`src/rtl/gb_timer_pkg.sv`:
```
// Shared constants and types for the gb_timer divider/timer block.
package gb_timer_pkg;

  localparam logic [1:0] ADDR_DIV  = 2'd0;
  localparam logic [1:0] ADDR_TIMA = 2'd1;
  localparam logic [1:0] ADDR_TMA  = 2'd2;
  localparam logic [1:0] ADDR_TAC  = 2'd3;

  typedef enum logic [1:0] {
    SEL_4K   = 2'b00,
    SEL_262K = 2'b01,
    SEL_65K  = 2'b10,
    SEL_16K  = 2'b11
  } tac_sel_t;

  typedef enum logic {
    ST_IDLE = 1'b0,
    ST_OVF  = 1'b1
  } tmr_state_t;

  // Divider bit whose falling edge clocks TIMA for a given TAC rate select.
  function automatic logic [3:0] tap_index(input tac_sel_t sel);
    tap_index = 4'd9;
    case (sel)
      SEL_4K:   tap_index = 4'd9;
      SEL_262K: tap_index = 4'd3;
      SEL_65K:  tap_index = 4'd5;
      SEL_16K:  tap_index = 4'd7;
      default:  tap_index = 4'd9;
    endcase
  endfunction

endpackage

```
`src/rtl/timer_fall_detect.sv`:
```
// Registered falling-edge detector; a suppressed cycle blanks the edge seen right after it.
module timer_fall_detect (
  input  logic clk,
  input  logic reset,
  input  logic i_sig,
  input  logic i_suppress,
  output logic o_fall
);

  logic r_prev;
  logic r_supp;

  always_ff @(posedge clk or negedge reset) begin
    if (!reset) begin
      r_prev <= 1'b0;
      r_supp <= 1'b0;
    end else begin
      r_prev <= i_sig;
      r_supp <= i_suppress;
    end
  end

  assign o_fall = r_prev & ~i_sig & ~r_supp;

endmodule

```
`src/rtl/gb_timer.sv`:
```
// Game Boy DIV/TIMA/TMA/TAC timer with delayed overflow reload.
// Define GB_TIMER_GLITCH_EN to let DIV/TAC writes produce DMG-style spurious ticks.
module gb_timer
  import gb_timer_pkg::*;
#(
  parameter int OVF_DELAY = 4
) (
  input  logic       clk,
  input  logic       reset,
  input  logic [1:0] addr,
  input  logic       wr,
  input  logic [7:0] din,
  output logic [7:0] dout,
  output logic       irq_timer
);

  localparam int CW = (OVF_DELAY > 1) ? $clog2(OVF_DELAY) : 1;
  localparam logic [CW-1:0] CNT_LOAD = CW'(OVF_DELAY - 1);

  logic [15:0]   r_div;
  logic [7:0]    r_tima;
  logic [7:0]    r_tma;
  logic [2:0]    r_tac;
  tmr_state_t    r_state;
  logic [CW-1:0] r_cnt;
  logic          r_irq;

  logic [15:0]   w_div_next;
  logic [7:0]    w_tima_next;
  logic [7:0]    w_tma_next;
  logic [2:0]    w_tac_next;
  tmr_state_t    w_state_next;
  logic [CW-1:0] w_cnt_next;
  logic          w_irq_next;

  logic       w_wr_div, w_wr_tima, w_wr_tma, w_wr_tac;
  logic [3:0] w_tap;
  logic       w_sig, w_suppress, w_fall;

  assign w_wr_div  = wr & (addr == ADDR_DIV);
  assign w_wr_tima = wr & (addr == ADDR_TIMA);
  assign w_wr_tma  = wr & (addr == ADDR_TMA);
  assign w_wr_tac  = wr & (addr == ADDR_TAC);

  assign w_tap = tap_index(tac_sel_t'(r_tac[1:0]));
  assign w_sig = r_tac[2] & r_div[w_tap];

`ifdef GB_TIMER_GLITCH_EN
  assign w_suppress = 1'b0;
`else
  // Edges caused by register writes must not count; only divider rollover may tick.
  assign w_suppress = w_wr_div | w_wr_tac;
`endif

  timer_fall_detect u_fall (
    .clk        (clk),
    .reset      (reset),
    .i_sig      (w_sig),
    .i_suppress (w_suppress),
    .o_fall     (w_fall)
  );

  always_ff @(posedge clk or negedge reset) begin
    if (!reset) begin
      r_div   <= 16'h0000;
      r_tima  <= 8'h00;
      r_tma   <= 8'h00;
      r_tac   <= 3'b000;
      r_state <= ST_IDLE;
      r_cnt   <= '0;
      r_irq   <= 1'b0;
    end else begin
      r_div   <= w_div_next;
      r_tima  <= w_tima_next;
      r_tma   <= w_tma_next;
      r_tac   <= w_tac_next;
      r_state <= w_state_next;
      r_cnt   <= w_cnt_next;
      r_irq   <= w_irq_next;
    end
  end

  always_comb begin
    w_div_next   = w_wr_div ? 16'h0000 : r_div + 16'h0001;
    w_tma_next   = w_wr_tma ? din : r_tma;
    w_tac_next   = w_wr_tac ? din[2:0] : r_tac;
    w_tima_next  = r_tima;
    w_state_next = r_state;
    w_cnt_next   = r_cnt;
    w_irq_next   = 1'b0;
    case (r_state)
      ST_IDLE: begin
        if (w_wr_tima) begin
          w_tima_next = din;
        end else if (w_fall) begin
          if (r_tima == 8'hFF) begin
            w_tima_next  = 8'h00;
            w_state_next = ST_OVF;
            w_cnt_next   = CNT_LOAD;
          end else begin
            w_tima_next = r_tima + 8'h01;
          end
        end
      end
      ST_OVF: begin
        // On the reload cycle a same-cycle TMA write feeds straight through.
        if (r_cnt == '0) begin
          w_tima_next  = w_tma_next;
          w_irq_next   = 1'b1;
          w_state_next = ST_IDLE;
        end else if (w_wr_tima) begin
          w_tima_next  = din;
          w_state_next = ST_IDLE;
        end else begin
          w_cnt_next = r_cnt - CW'(1);
        end
      end
      default: w_state_next = ST_IDLE;
    endcase
  end

  always_comb begin
    dout = 8'h00;
    case (addr)
      ADDR_DIV:  dout = r_div[15:8];
      ADDR_TIMA: dout = r_tima;
      ADDR_TMA:  dout = r_tma;
      ADDR_TAC:  dout = {5'b11111, r_tac};
      default:   dout = 8'h00;
    endcase
  end

  assign irq_timer = r_irq;

endmodule

```
`config.mk`:
```
export PLATFORM = ihp-sg13g2
export DESIGN_NAME = gb_timer
export DESIGN_NICKNAME = d
export VERILOG_FILES = /design/src/rtl/gb_timer_pkg.sv /design/src/rtl/timer_fall_detect.sv /design/src/rtl/gb_timer.sv
export SDC_FILE = /design/constraint.sdc
export NUM_CORES = 1
export LEC_CHECK = 0
export BUFFER_PORTS_ARGS = -buffer_cell sg13g2_buf_2
export CELL_PAD_IN_SITES_DETAIL_PLACEMENT = 0
export CELL_PAD_IN_SITES_GLOBAL_PLACEMENT = 1
export CORE_ASPECT_RATIO = 0.5
export CORE_MARGIN = 30
export CORE_UTILIZATION = 30
export CTS_CLUSTER_SIZE = 6
export DETAILED_ROUTE_END_ITERATION = 10
export GPL_TIMING_DRIVEN = 1
export PLACE_DENSITY = 0.55
export SLEW_MARGIN = 10
export SYNTH_ARGS = -nofsm -noshare
export SYNTH_HDL_FRONTEND = slang
export SYNTH_SLANG_ARGS = --single-unit
```
`constraint.sdc`:
```
create_clock -name clk -period 2.2 [get_ports clk]
set_input_delay 0 -clock clk [delete_from_list [all_inputs] [get_ports clk]]
set_output_delay 0 -clock clk [all_outputs]
set_load 0.05 [all_outputs]
```
==> qor.txt, run 1 <==
Drt pass-1 iters -> 4
Vias in the first global route -> 1756
FF-to-FF path depth -> 4
Syn_nets -> 240
Crit-path cells -> mux2_1 -> a221oi_1 -> nand3_1 -> o21ai_1
Distinct cells, synth -> 32
Crit path launch -> r_tac[0]
Share of layout cells above drive strength 1 -> 0.1381
Hold depth -> 2
Relative slew slack -> 0.7822
Most common cell after layout, fill and taps aside -> dfrbpq_1
Final Hold Fails -> 0
Fmax -> 689.3 MHz
Final WL -> 7.764 mm
YS warnings -> 1
Initial core utilization -> 0.3078
Final Util -> 0.3428
Routed vias/inst -> 6.377
Most frequent cells in the layout -> dfrbpq_1, nor2_1, inv_1, buf_2, o21ai_1
Clock buffer count from CTS -> 9
Metal3 routed WL -> 3.411 mm
# clock sinks -> 41
WL Metal4 -> 108 um
Reg clk slew, reported paths -> 30 ps
Reg2reg setup slack -> 750 ps
CP required -> 2230 ps
# H-tree levels -> 3
DRT Metal2 WL -> 4.244 mm
Per-cell routed wire length -> 28.97 um
Port Buf Inserts -> 21
Synth top area cells -> dfrbpq_1, nor2_1, mux2_1
Global-route wire length before repair -> 12.16 mm
Pin count of the biggest net entering global routing -> 9
Clock Path Buffers -> 2
Final number of max-transition violations -> 0
Initial DRC count -> 59
Top Layer Used -> Metal4
Unrepaired setup endpoints after global routing -> false
Slew @ Worst Pin -> 546.1 ps
Setup Fix Bufs, Post-CTS -> 0
CTS tree -> done
Placed Cells -> 252
Die height -> 141.3 um
Nets@finish -> 276
Worst Setup End Kind -> flop
Post-synth top area share -> 0.5067
Total die area -> 31450 um2
Initial antenna violation count -> 0
Seq cells post-synth -> 41
Syn-to-layout area delta -> 11.35%
Sequential area share after synthesis -> 0.5067
TAP cells -> 0
Cells after Synth -> 227
Largest fanout on the critical path -> 7
Post-CTS Resized -> 0
Fin crit share -> 0.6594
Setup TNS -> 0 ps
Clock Tree Root -> buf_8
Pre-CTS setup slack -> 786.7 ps
Crit path kind -> flop to flop
Final HPWL DP -> 6.118 mm
Area leader, netlist -> dfrbpq_1
Final setup vio count -> 0
Max-fanout violation count -> 0
Clock Skew -> 2.482 ps
Power Density -> 473.1 nW/um2
Maximum VDD drop -> 2.820 mV
Max incr delay on CP -> 480 ps
Syn avg cell area -> 17.46 um2
Max Cap Viol -> 0
Worst-Skew Late Latency -> 170 ps
Post-Synthesis Cell Area -> 3964 um2
Fin crit period -> 1451 ps
Non-filler cells, final -> 268
Row count -> 21
Tot GR Track Use -> 0.03480
Status -> complete, no violations
Core area -> 12880 um2
Worst EP arrival -> 1480 ps
Startpoint types -> flop
Worst r2r dst -> r_cnt[1]
Via count -> 1709
CTS Hold Bufs -> 0
Die Wd -> 222.6 um
Post-route DRC violation count -> 0
Hold Crit Endpoint -> r_tma[6]
IO Count -> 22
Gr ovfl total -> 0
ANT cells -> 0
Worst reg2reg path startpoint -> r_tac[0]
Final WS setup -> 749.3 ps
Worst Hold Class -> primary input to flop
Leak -> 548.6 nW
Min-delay src -> din[6]
Antenna-violating nets left -> 0
Routability congestion estimate from global placement -> 0.4531
CP max-delay cell -> a221oi_1
worst max-delay path, delay by kind of cell (launching register included):
family | cells | cell delay (ps)
mux | 1 | 190
compound gates | 2 | 630
flops | 1 | 220
simple gates | 1 | 270
cells in the mapped netlist, drive strengths merged:
cell type,number
nand2b,6
dfrbpq,41
nand4,5
a21o,1
nand2,12
a21oi,8
o21ai,18
buf,9
nand3,11
mux2,10
xnor2,8
a22oi,11
nand3b,3
and3,2
and4,2
xor2,8
nor2b,3
nor4,2
nor2,29
inv,16
mux4,3
or2,2
nor3,7
a221oi,6
and2,4
worst max-delay path by stage:
stage	end	slack, ps	depth (start not counted)
3_3_place_gp	r_cnt[1]	850	4
4_1_cts	r_cnt[1]	780	4
5_1_grt	r_cnt[1]	660	4
6_report	r_cnt[1]	750	4
3_5_place_dp	r_tima[2]	790	5
2_1_floorplan	r_div[15]	1130	5
power breakdown:
part / internal [mW] / switching [mW] / total (mW)
clock: 0.310 / 0.209 / 0.519
combinational: 0.132 / 0.170 / 0.302
sequential: 1.18 / 0.0921 / 1.27
flip-flops by register name, indices dropped and copies added, names as in the netlist:
name           flops
r_tima             8
r_cnt              2
r_div             16
r_state            1
irq_timer          1
u_fall.r_supp      1
r_tac              3
r_tma              8
u_fall.r_prev      1
layer usage:
| metal | track usage | vias to the layer above |
|---|---|---|
| Metal3 | 0.05674 | 33 |
| Metal1 | - | 909 |
| Metal5 | 0 | - |
| Metal4 | 0 | 0 |
| Metal2 | 0.08557 | 767 |
logic make-up (layout without fill, tap and decap cells):
group,after synthesis,count (layout),share of synthesized area
AO/OA/AOI/OAI,44,44,0.1162
buffers and inverters,25,66,0.04394
flip-flops,41,41,0.5067
XOR/XNOR,16,16,0.05859
multiplexers,13,13,0.07461
AND/OR/NAND/NOR,88,88,0.2000
final cells by class:
class / count / area (um2)
inverter: 16 / 87.09
fill: 838 / 8464
clock inverter: 7 / 38.10
clock buffer: 9 / 212.3
timing repair buffer: 34 / 286.7
multi-input combinational: 161 / 1782
sequential: 41 / 2009
stage by stage:
step	area [um2]	power, mW	hold slack, ps
final	4414	2.088	28.78
after global routing	4414	2.173	13.71
after CTS	4414	2.105	19.15
after detailed placement	4164	1.582	205.1
after global placement	4164	1.577	206.6
after floorplan	3964	1.464	97.01
Note: power is estimated with default switching activity, not from simulation.
==> inputs of run 2 (changes only) <==
clock period = 1.4 ns   (was 2.2 ns; I/O delays follow)
==> qor.txt, run 2 (synthesis results as in run 1) <==
Leak -> 542.6 nW (-1.1%)
Share of layout cells above drive strength 1 -> 0.1365 (-0.001528)
WL Metal4 -> 57 um (-47%)
TAP cells -> 0 (unchanged)
Nets@finish -> 279 (+1.1%)
Top Layer Used -> Metal5
Final setup vio count -> 0 (unchanged)
Fin crit share -> 0.8928 (+0.2334)
Per-cell routed wire length -> 28.71 um (-0.89%)
Fill cells -> 851 (+1.6%)
Largest register FFs -> 16 (unchanged)
Placed instance area -> 4186 um2 (+0.52%)
Routability congestion estimate from global placement -> 0.4531 (unchanged)
Max-fanout violation count -> 0 (unchanged)
Relative slew slack -> 0.8820 (+0.09973)
Initial DRC count -> 69 (+17%)
FF-to-FF path depth -> 6 (+2)
Crit path kind -> flop to flop
Metal3 routed WL -> 3.422 mm (+0.32%)
Worst-Skew Late Latency -> 170 ps (about the same)
Die Wd -> 222.6 um (unchanged)
Most flops, register -> r_div
Post-route cell area -> 4436 um2 (+0.49%)
Unrepaired setup endpoints after global routing -> false
Max Cap Viol -> 0 (unchanged)
DRT Metal2 WL -> 4.297 mm (+1.2%)
Setup Fix Bufs, Post-CTS -> 0 (unchanged)
Most frequent cells in the layout -> dfrbpq_1, nor2_1, inv_1, buf_2, o21ai_1
Pin count of the biggest net entering global routing -> 9 (unchanged)
Non-filler cells, final -> 271 (+1.1%)
Worst Hold Class -> primary input to flop
Final WS setup -> 150.1 ps (-599.2 ps)
CTS Hold Bufs -> 0 (unchanged)
Fin crit period -> 1250 ps (-200.8 ps)
Reg2reg setup slack -> 150 ps (-600 ps)
Setup crit end -> r_tima[2]
Tot GR Track Use -> 0.03496 (+0.0001549)
Syn-to-layout area delta -> 11.90%
# H-tree levels -> 3 (unchanged)
Maximum VDD drop -> 4.094 mV (+45%)
Worst Setup End Kind -> flop
Fmax -> 800.1 MHz (+16%)
Pre-CTS setup slack -> 146.7 ps (-640.0 ps)
Crit path launch -> r_tac[0]
Port Buf Inserts -> 21 (unchanged)
CP required -> 1450 ps (-780 ps)
Drt pass-1 iters -> 4 (unchanged)
Startpoint types -> flop
Global-route wire length before repair -> 12.23 mm (+0.53%)
Via count -> 1720 (+0.64%)
Clock buffer count from CTS -> 9 (unchanged)
Post-CTS Resized -> 0 (unchanged)
Routed vias/inst -> 6.347 (-0.47%)
Die height -> 141.3 um (unchanged)
IO Count -> 22 (unchanged)
Slew @ Worst Pin -> 296.0 ps (-250.1 ps)
Largest regs -> r_div: 16 flops, r_tima: 8 flops, r_tma: 8 flops
Final Hold Fails -> 0 (unchanged)
Final WL -> 7.781 mm (+0.22%)
Worst reg2reg path startpoint -> r_tac[0]
ANT cells -> 0 (unchanged)
Reg clk slew, reported paths -> 30 ps (about the same)
Status -> complete, no violations
Clock Tree Root -> buf_8
Final number of max-transition violations -> 0 (unchanged)
Power Density -> 739.2 nW/um2 (+56%)
Antenna-violating nets left -> 0 (unchanged)
Setup TNS -> 0 ps (unchanged)
Worst EP arrival -> 1300 ps (-180 ps)
# clock sinks -> 41 (unchanged)
Row count -> 21 (unchanged)
Total die area -> 31450 um2 (unchanged)
Vias in the first global route -> 1861 (+6.0%)
Final HPWL DP -> 6.040 mm (-1.3%)
Core area -> 12880 um2 (unchanged)
Pwr Total -> 3.279 mW (+57%)
Placed Cells -> 255 (+1.2%)
Gr ovfl total -> 0 (unchanged)
Worst r2r dst -> r_tima[2]
Most common cell after layout, fill and taps aside -> dfrbpq_1
Clock Skew -> 2.420 ps (-0.06124 ps)
Initial core utilization -> 0.3078 (unchanged)
Initial antenna violation count -> 0 (unchanged)
Clock Path Buffers -> 2 (unchanged)
CTS tree -> done
Largest fanout on the critical path -> 7 (unchanged)
Post-route DRC violation count -> 0 (unchanged)
## run 2: per-stage QoR
| step | utilization | hold WS, ps |
|---|---|---|
| finish | 0.3445 | 26.49 |
| global route | 0.3445 | 17.29 |
| CTS | 0.3445 | 16.61 |
| detailed placement | 0.3250 | 211.9 |
| global placement | 0.3250 | 198.6 |
| floorplan | - | 97.01 |
## run 2: cell type report
type                       count  area [um2]  share of cell area
clock buffer                   9       212.3             0.04785
clock inverter                 7       38.10            0.008589
inverter                      16       87.09             0.01963
multi-input combinational    161        1782              0.4016
sequential                    41        2009              0.4528
timing repair buffer          37       308.4             0.06953
## run 2: how the worst min path moves through the flow
stage | start | endpoint | slack (ps) | depth (start not counted)
global route | din[7] | r_tma[7] | 20 | 2
global placement | din[5] | r_tma[5] | 200 | 3
floorplan | reset | irq_timer | 100 | 0
CTS | din[4] | r_tma[4] | 20 | 2
detailed placement | din[7] | r_tma[7] | 210 | 2
finish | din[4] | r_tma[4] | 30 | 2
## run 2: metal layers
metal / global-route usage / vias to the layer above
Metal5: 0 / -
Metal2: 0.08600 / 784
Metal3: 0.05696 / 13
Metal4: 0 / 2
Metal1: - / 921
## run 2: power breakdown
group	switching [mW]	internal, mW
sequential	0.125	1.85
combinational	0.284	0.212
clock	0.324	0.487
total	0.733	2.55
## run 2: worst max-delay path, cell delays in order (launching register included)
cell and delay [ps]:
dfrbpq_1 230, mux2_1 200, a221oi_1 170, buf_1 190, a21oi_2 150, o21ai_1 130
o21ai_1 60
==> inputs of run 3 (changes only) <==
BUFFER_PORTS_ARGS = -buffer_cell sg13g2_buf_1   (was -buffer_cell sg13g2_buf_2)
==> qor.txt, run 3 (synthesis results as in run 1) <==
CP max-delay cell -> dfrbpq_1
ANT cells -> 0 (unchanged)
Largest fanout on the critical path -> 7 (unchanged)
Post-CTS Resized -> 0 (unchanged)
Max Cap Viol -> 0 (unchanged)
Largest regs -> r_div: 16 flops, r_tima: 8 flops, r_tma: 8 flops
Fmax -> 784.9 MHz (-1.9%)
Maximum VDD drop -> 3.876 mV (-5.3%)
Global-route wire length before repair -> 12.29 mm (+0.53%)
Crit-path cells -> mux2_1 -> a221oi_1 -> buf_1 -> a21o_1 -> o21ai_1 -> a22oi_1
TAP cells -> 0 (unchanged)
Routed vias/inst -> 6.423 (+1.2%)
Min-delay src -> din[7]
Via count -> 1747 (+1.6%)
Worst-Skew Late Latency -> 170 ps (about the same)
Vias in the first global route -> 1828 (-1.8%)
Reg2reg setup slack -> 130 ps (-20 ps)
Critical path's top delay family -> compound AO/OA/AOI/OAI gates
CTS Hold Bufs -> 0 (unchanged)
Metal3 routed WL -> 3.452 mm (+0.88%)
Initial DRC count -> 103 (+49%)
# clock sinks -> 41 (unchanged)
Slew @ Worst Pin -> 278.6 ps (-17.38 ps)
Pwr Total -> 3.277 mW (about the same)
Setup Fix Bufs, Post-CTS -> 0 (unchanged)
Post-route cell area -> 4405 um2 (-0.70%)
Placed instance area -> 4155 um2 (-0.74%)
Power Density -> 743.8 nW/um2 (+0.63%)
Most flops, register -> r_div
Clock buffer count from CTS -> 9 (unchanged)
Placed Cells -> 256 (+0.39%)
FF-to-FF path depth -> 6 (unchanged)
Die height -> 141.3 um (unchanged)
Tot GR Track Use -> 0.03486 (-0.00009297)
Max-fanout violation count -> 0 (unchanged)
Relative slew slack -> 0.8889 (+0.006932)
Startpoint types -> flop
Setup TNS -> 0 ps (unchanged)
Clock Skew -> 2.609 ps (+0.1881 ps)
Most common cell after layout, fill and taps aside -> dfrbpq_1
Row count -> 21 (unchanged)
Non-filler cells, final -> 272 (+0.37%)
Final HPWL DP -> 5.968 mm (-1.2%)
DRT Metal2 WL -> 4.167 mm (-3.0%)
Nets@finish -> 280 (+0.36%)
Antenna-violating nets left -> 0 (unchanged)
Total die area -> 31450 um2 (unchanged)
Final Util -> 0.3421 (-0.002395)
Pre-CTS setup slack -> 121.7 ps (-25.00 ps)
Top Layer Used -> Metal4
Final WS setup -> 126.0 ps (-24.14 ps)
Initial antenna violation count -> 0 (unchanged)
Worst Setup End Kind -> flop
Clock Tree Root -> buf_8
Clock Path Buffers -> 2 (unchanged)
CTS tree -> done
Crit path launch -> r_tac[0]
IO Count -> 22 (unchanged)
Gr ovfl total -> 0 (unchanged)
Pin count of the biggest net entering global routing -> 9 (unchanged)
Final setup vio count -> 0 (unchanged)
Core area -> 12880 um2 (unchanged)
Worst EP arrival -> 1320 ps (+20 ps)
Final WL -> 7.655 mm (-1.6%)
Fin crit period -> 1274 ps (+24.14 ps)
Status -> complete, no violations
Final Hold Fails -> 0 (unchanged)
Drt pass-1 iters -> 4 (unchanged)
Max incr delay on CP -> 220 ps (about the same)
Most frequent cells in the layout -> dfrbpq_1, buf_1, nor2_1, inv_1, o21ai_1
Crit path depth -> 6 (unchanged)
Largest register FFs -> 16 (unchanged)
Reg clk slew, reported paths -> 30 ps (about the same)
Final number of max-transition violations -> 0 (unchanged)
Port Buf Inserts -> 21 (unchanged)
Unrepaired setup endpoints after global routing -> false
Die Wd -> 222.6 um (unchanged)
Routability congestion estimate from global placement -> 0.4531 (unchanged)
Share of layout cells above drive strength 1 -> 0.05882 (-0.07771)
Crit path kind -> flop to flop
Fin crit share -> 0.9100 (+0.01724)
Leak -> 544.8 nW (+0.40%)
CP bufs+invs -> 1 (unchanged)
Post-route DRC violation count -> 0 (unchanged)
Syn-to-layout area delta -> 11.12%
WL Metal4 -> 35 um (-39%)
CP required -> 1440 ps (about the same)
Per-cell routed wire length -> 28.14 um (-2.0%)
Worst Hold Class -> primary input to flop
Worst reg2reg path startpoint -> r_tac[0]
# H-tree levels -> 3 (unchanged)
Hold depth -> 2 (unchanged)
Initial core utilization -> 0.3078 (unchanged)
Worst hold slack -> 29.44 ps (+2.948 ps)
==> run 3: routing by layer <==
metal / GRT usage / up-vias
Metal1: - / 920
Metal2: 0.08135 / 819
Metal3: 0.06027 / 8
Metal4: 0 / 0
Metal5: 0 / -
==> run 3: path summary, 6_finish.rpt <==
| kind | end |
|---|---|
| min reg2reg | r_div[0] |
| max | r_tima[3] |
| max in group asynchronous | r_tma[7] |
| min | r_tma[7] |
| min in group asynchronous | r_div[8] |
| max reg2reg | r_tima[3] |
==> run 3: worst register-to-register path: stages (launching register included) <==
cell and delay (ps):
dfrbpq_1 220, mux2_1 190, a221oi_1 200, buf_1 200, a21o_1 180, o21ai_1 70, a22oi_1 90
==> run 3: where the power goes <==
part | internal [mW] | switching, mW | total (mW)
combinational | 0.199 | 0.279 | 0.478
clock | 0.487 | 0.336 | 0.823
sequential | 1.85 | 0.129 | 1.98
==> run 3: area by class of cell <==
type                       count  area (um2)
fill                         852        8473
sequential                    41        2009
multi-input combinational    161        1782
timing repair buffer          38       277.6
clock buffer                   9       212.3
inverter                      16       87.09
clock inverter                 7       38.10
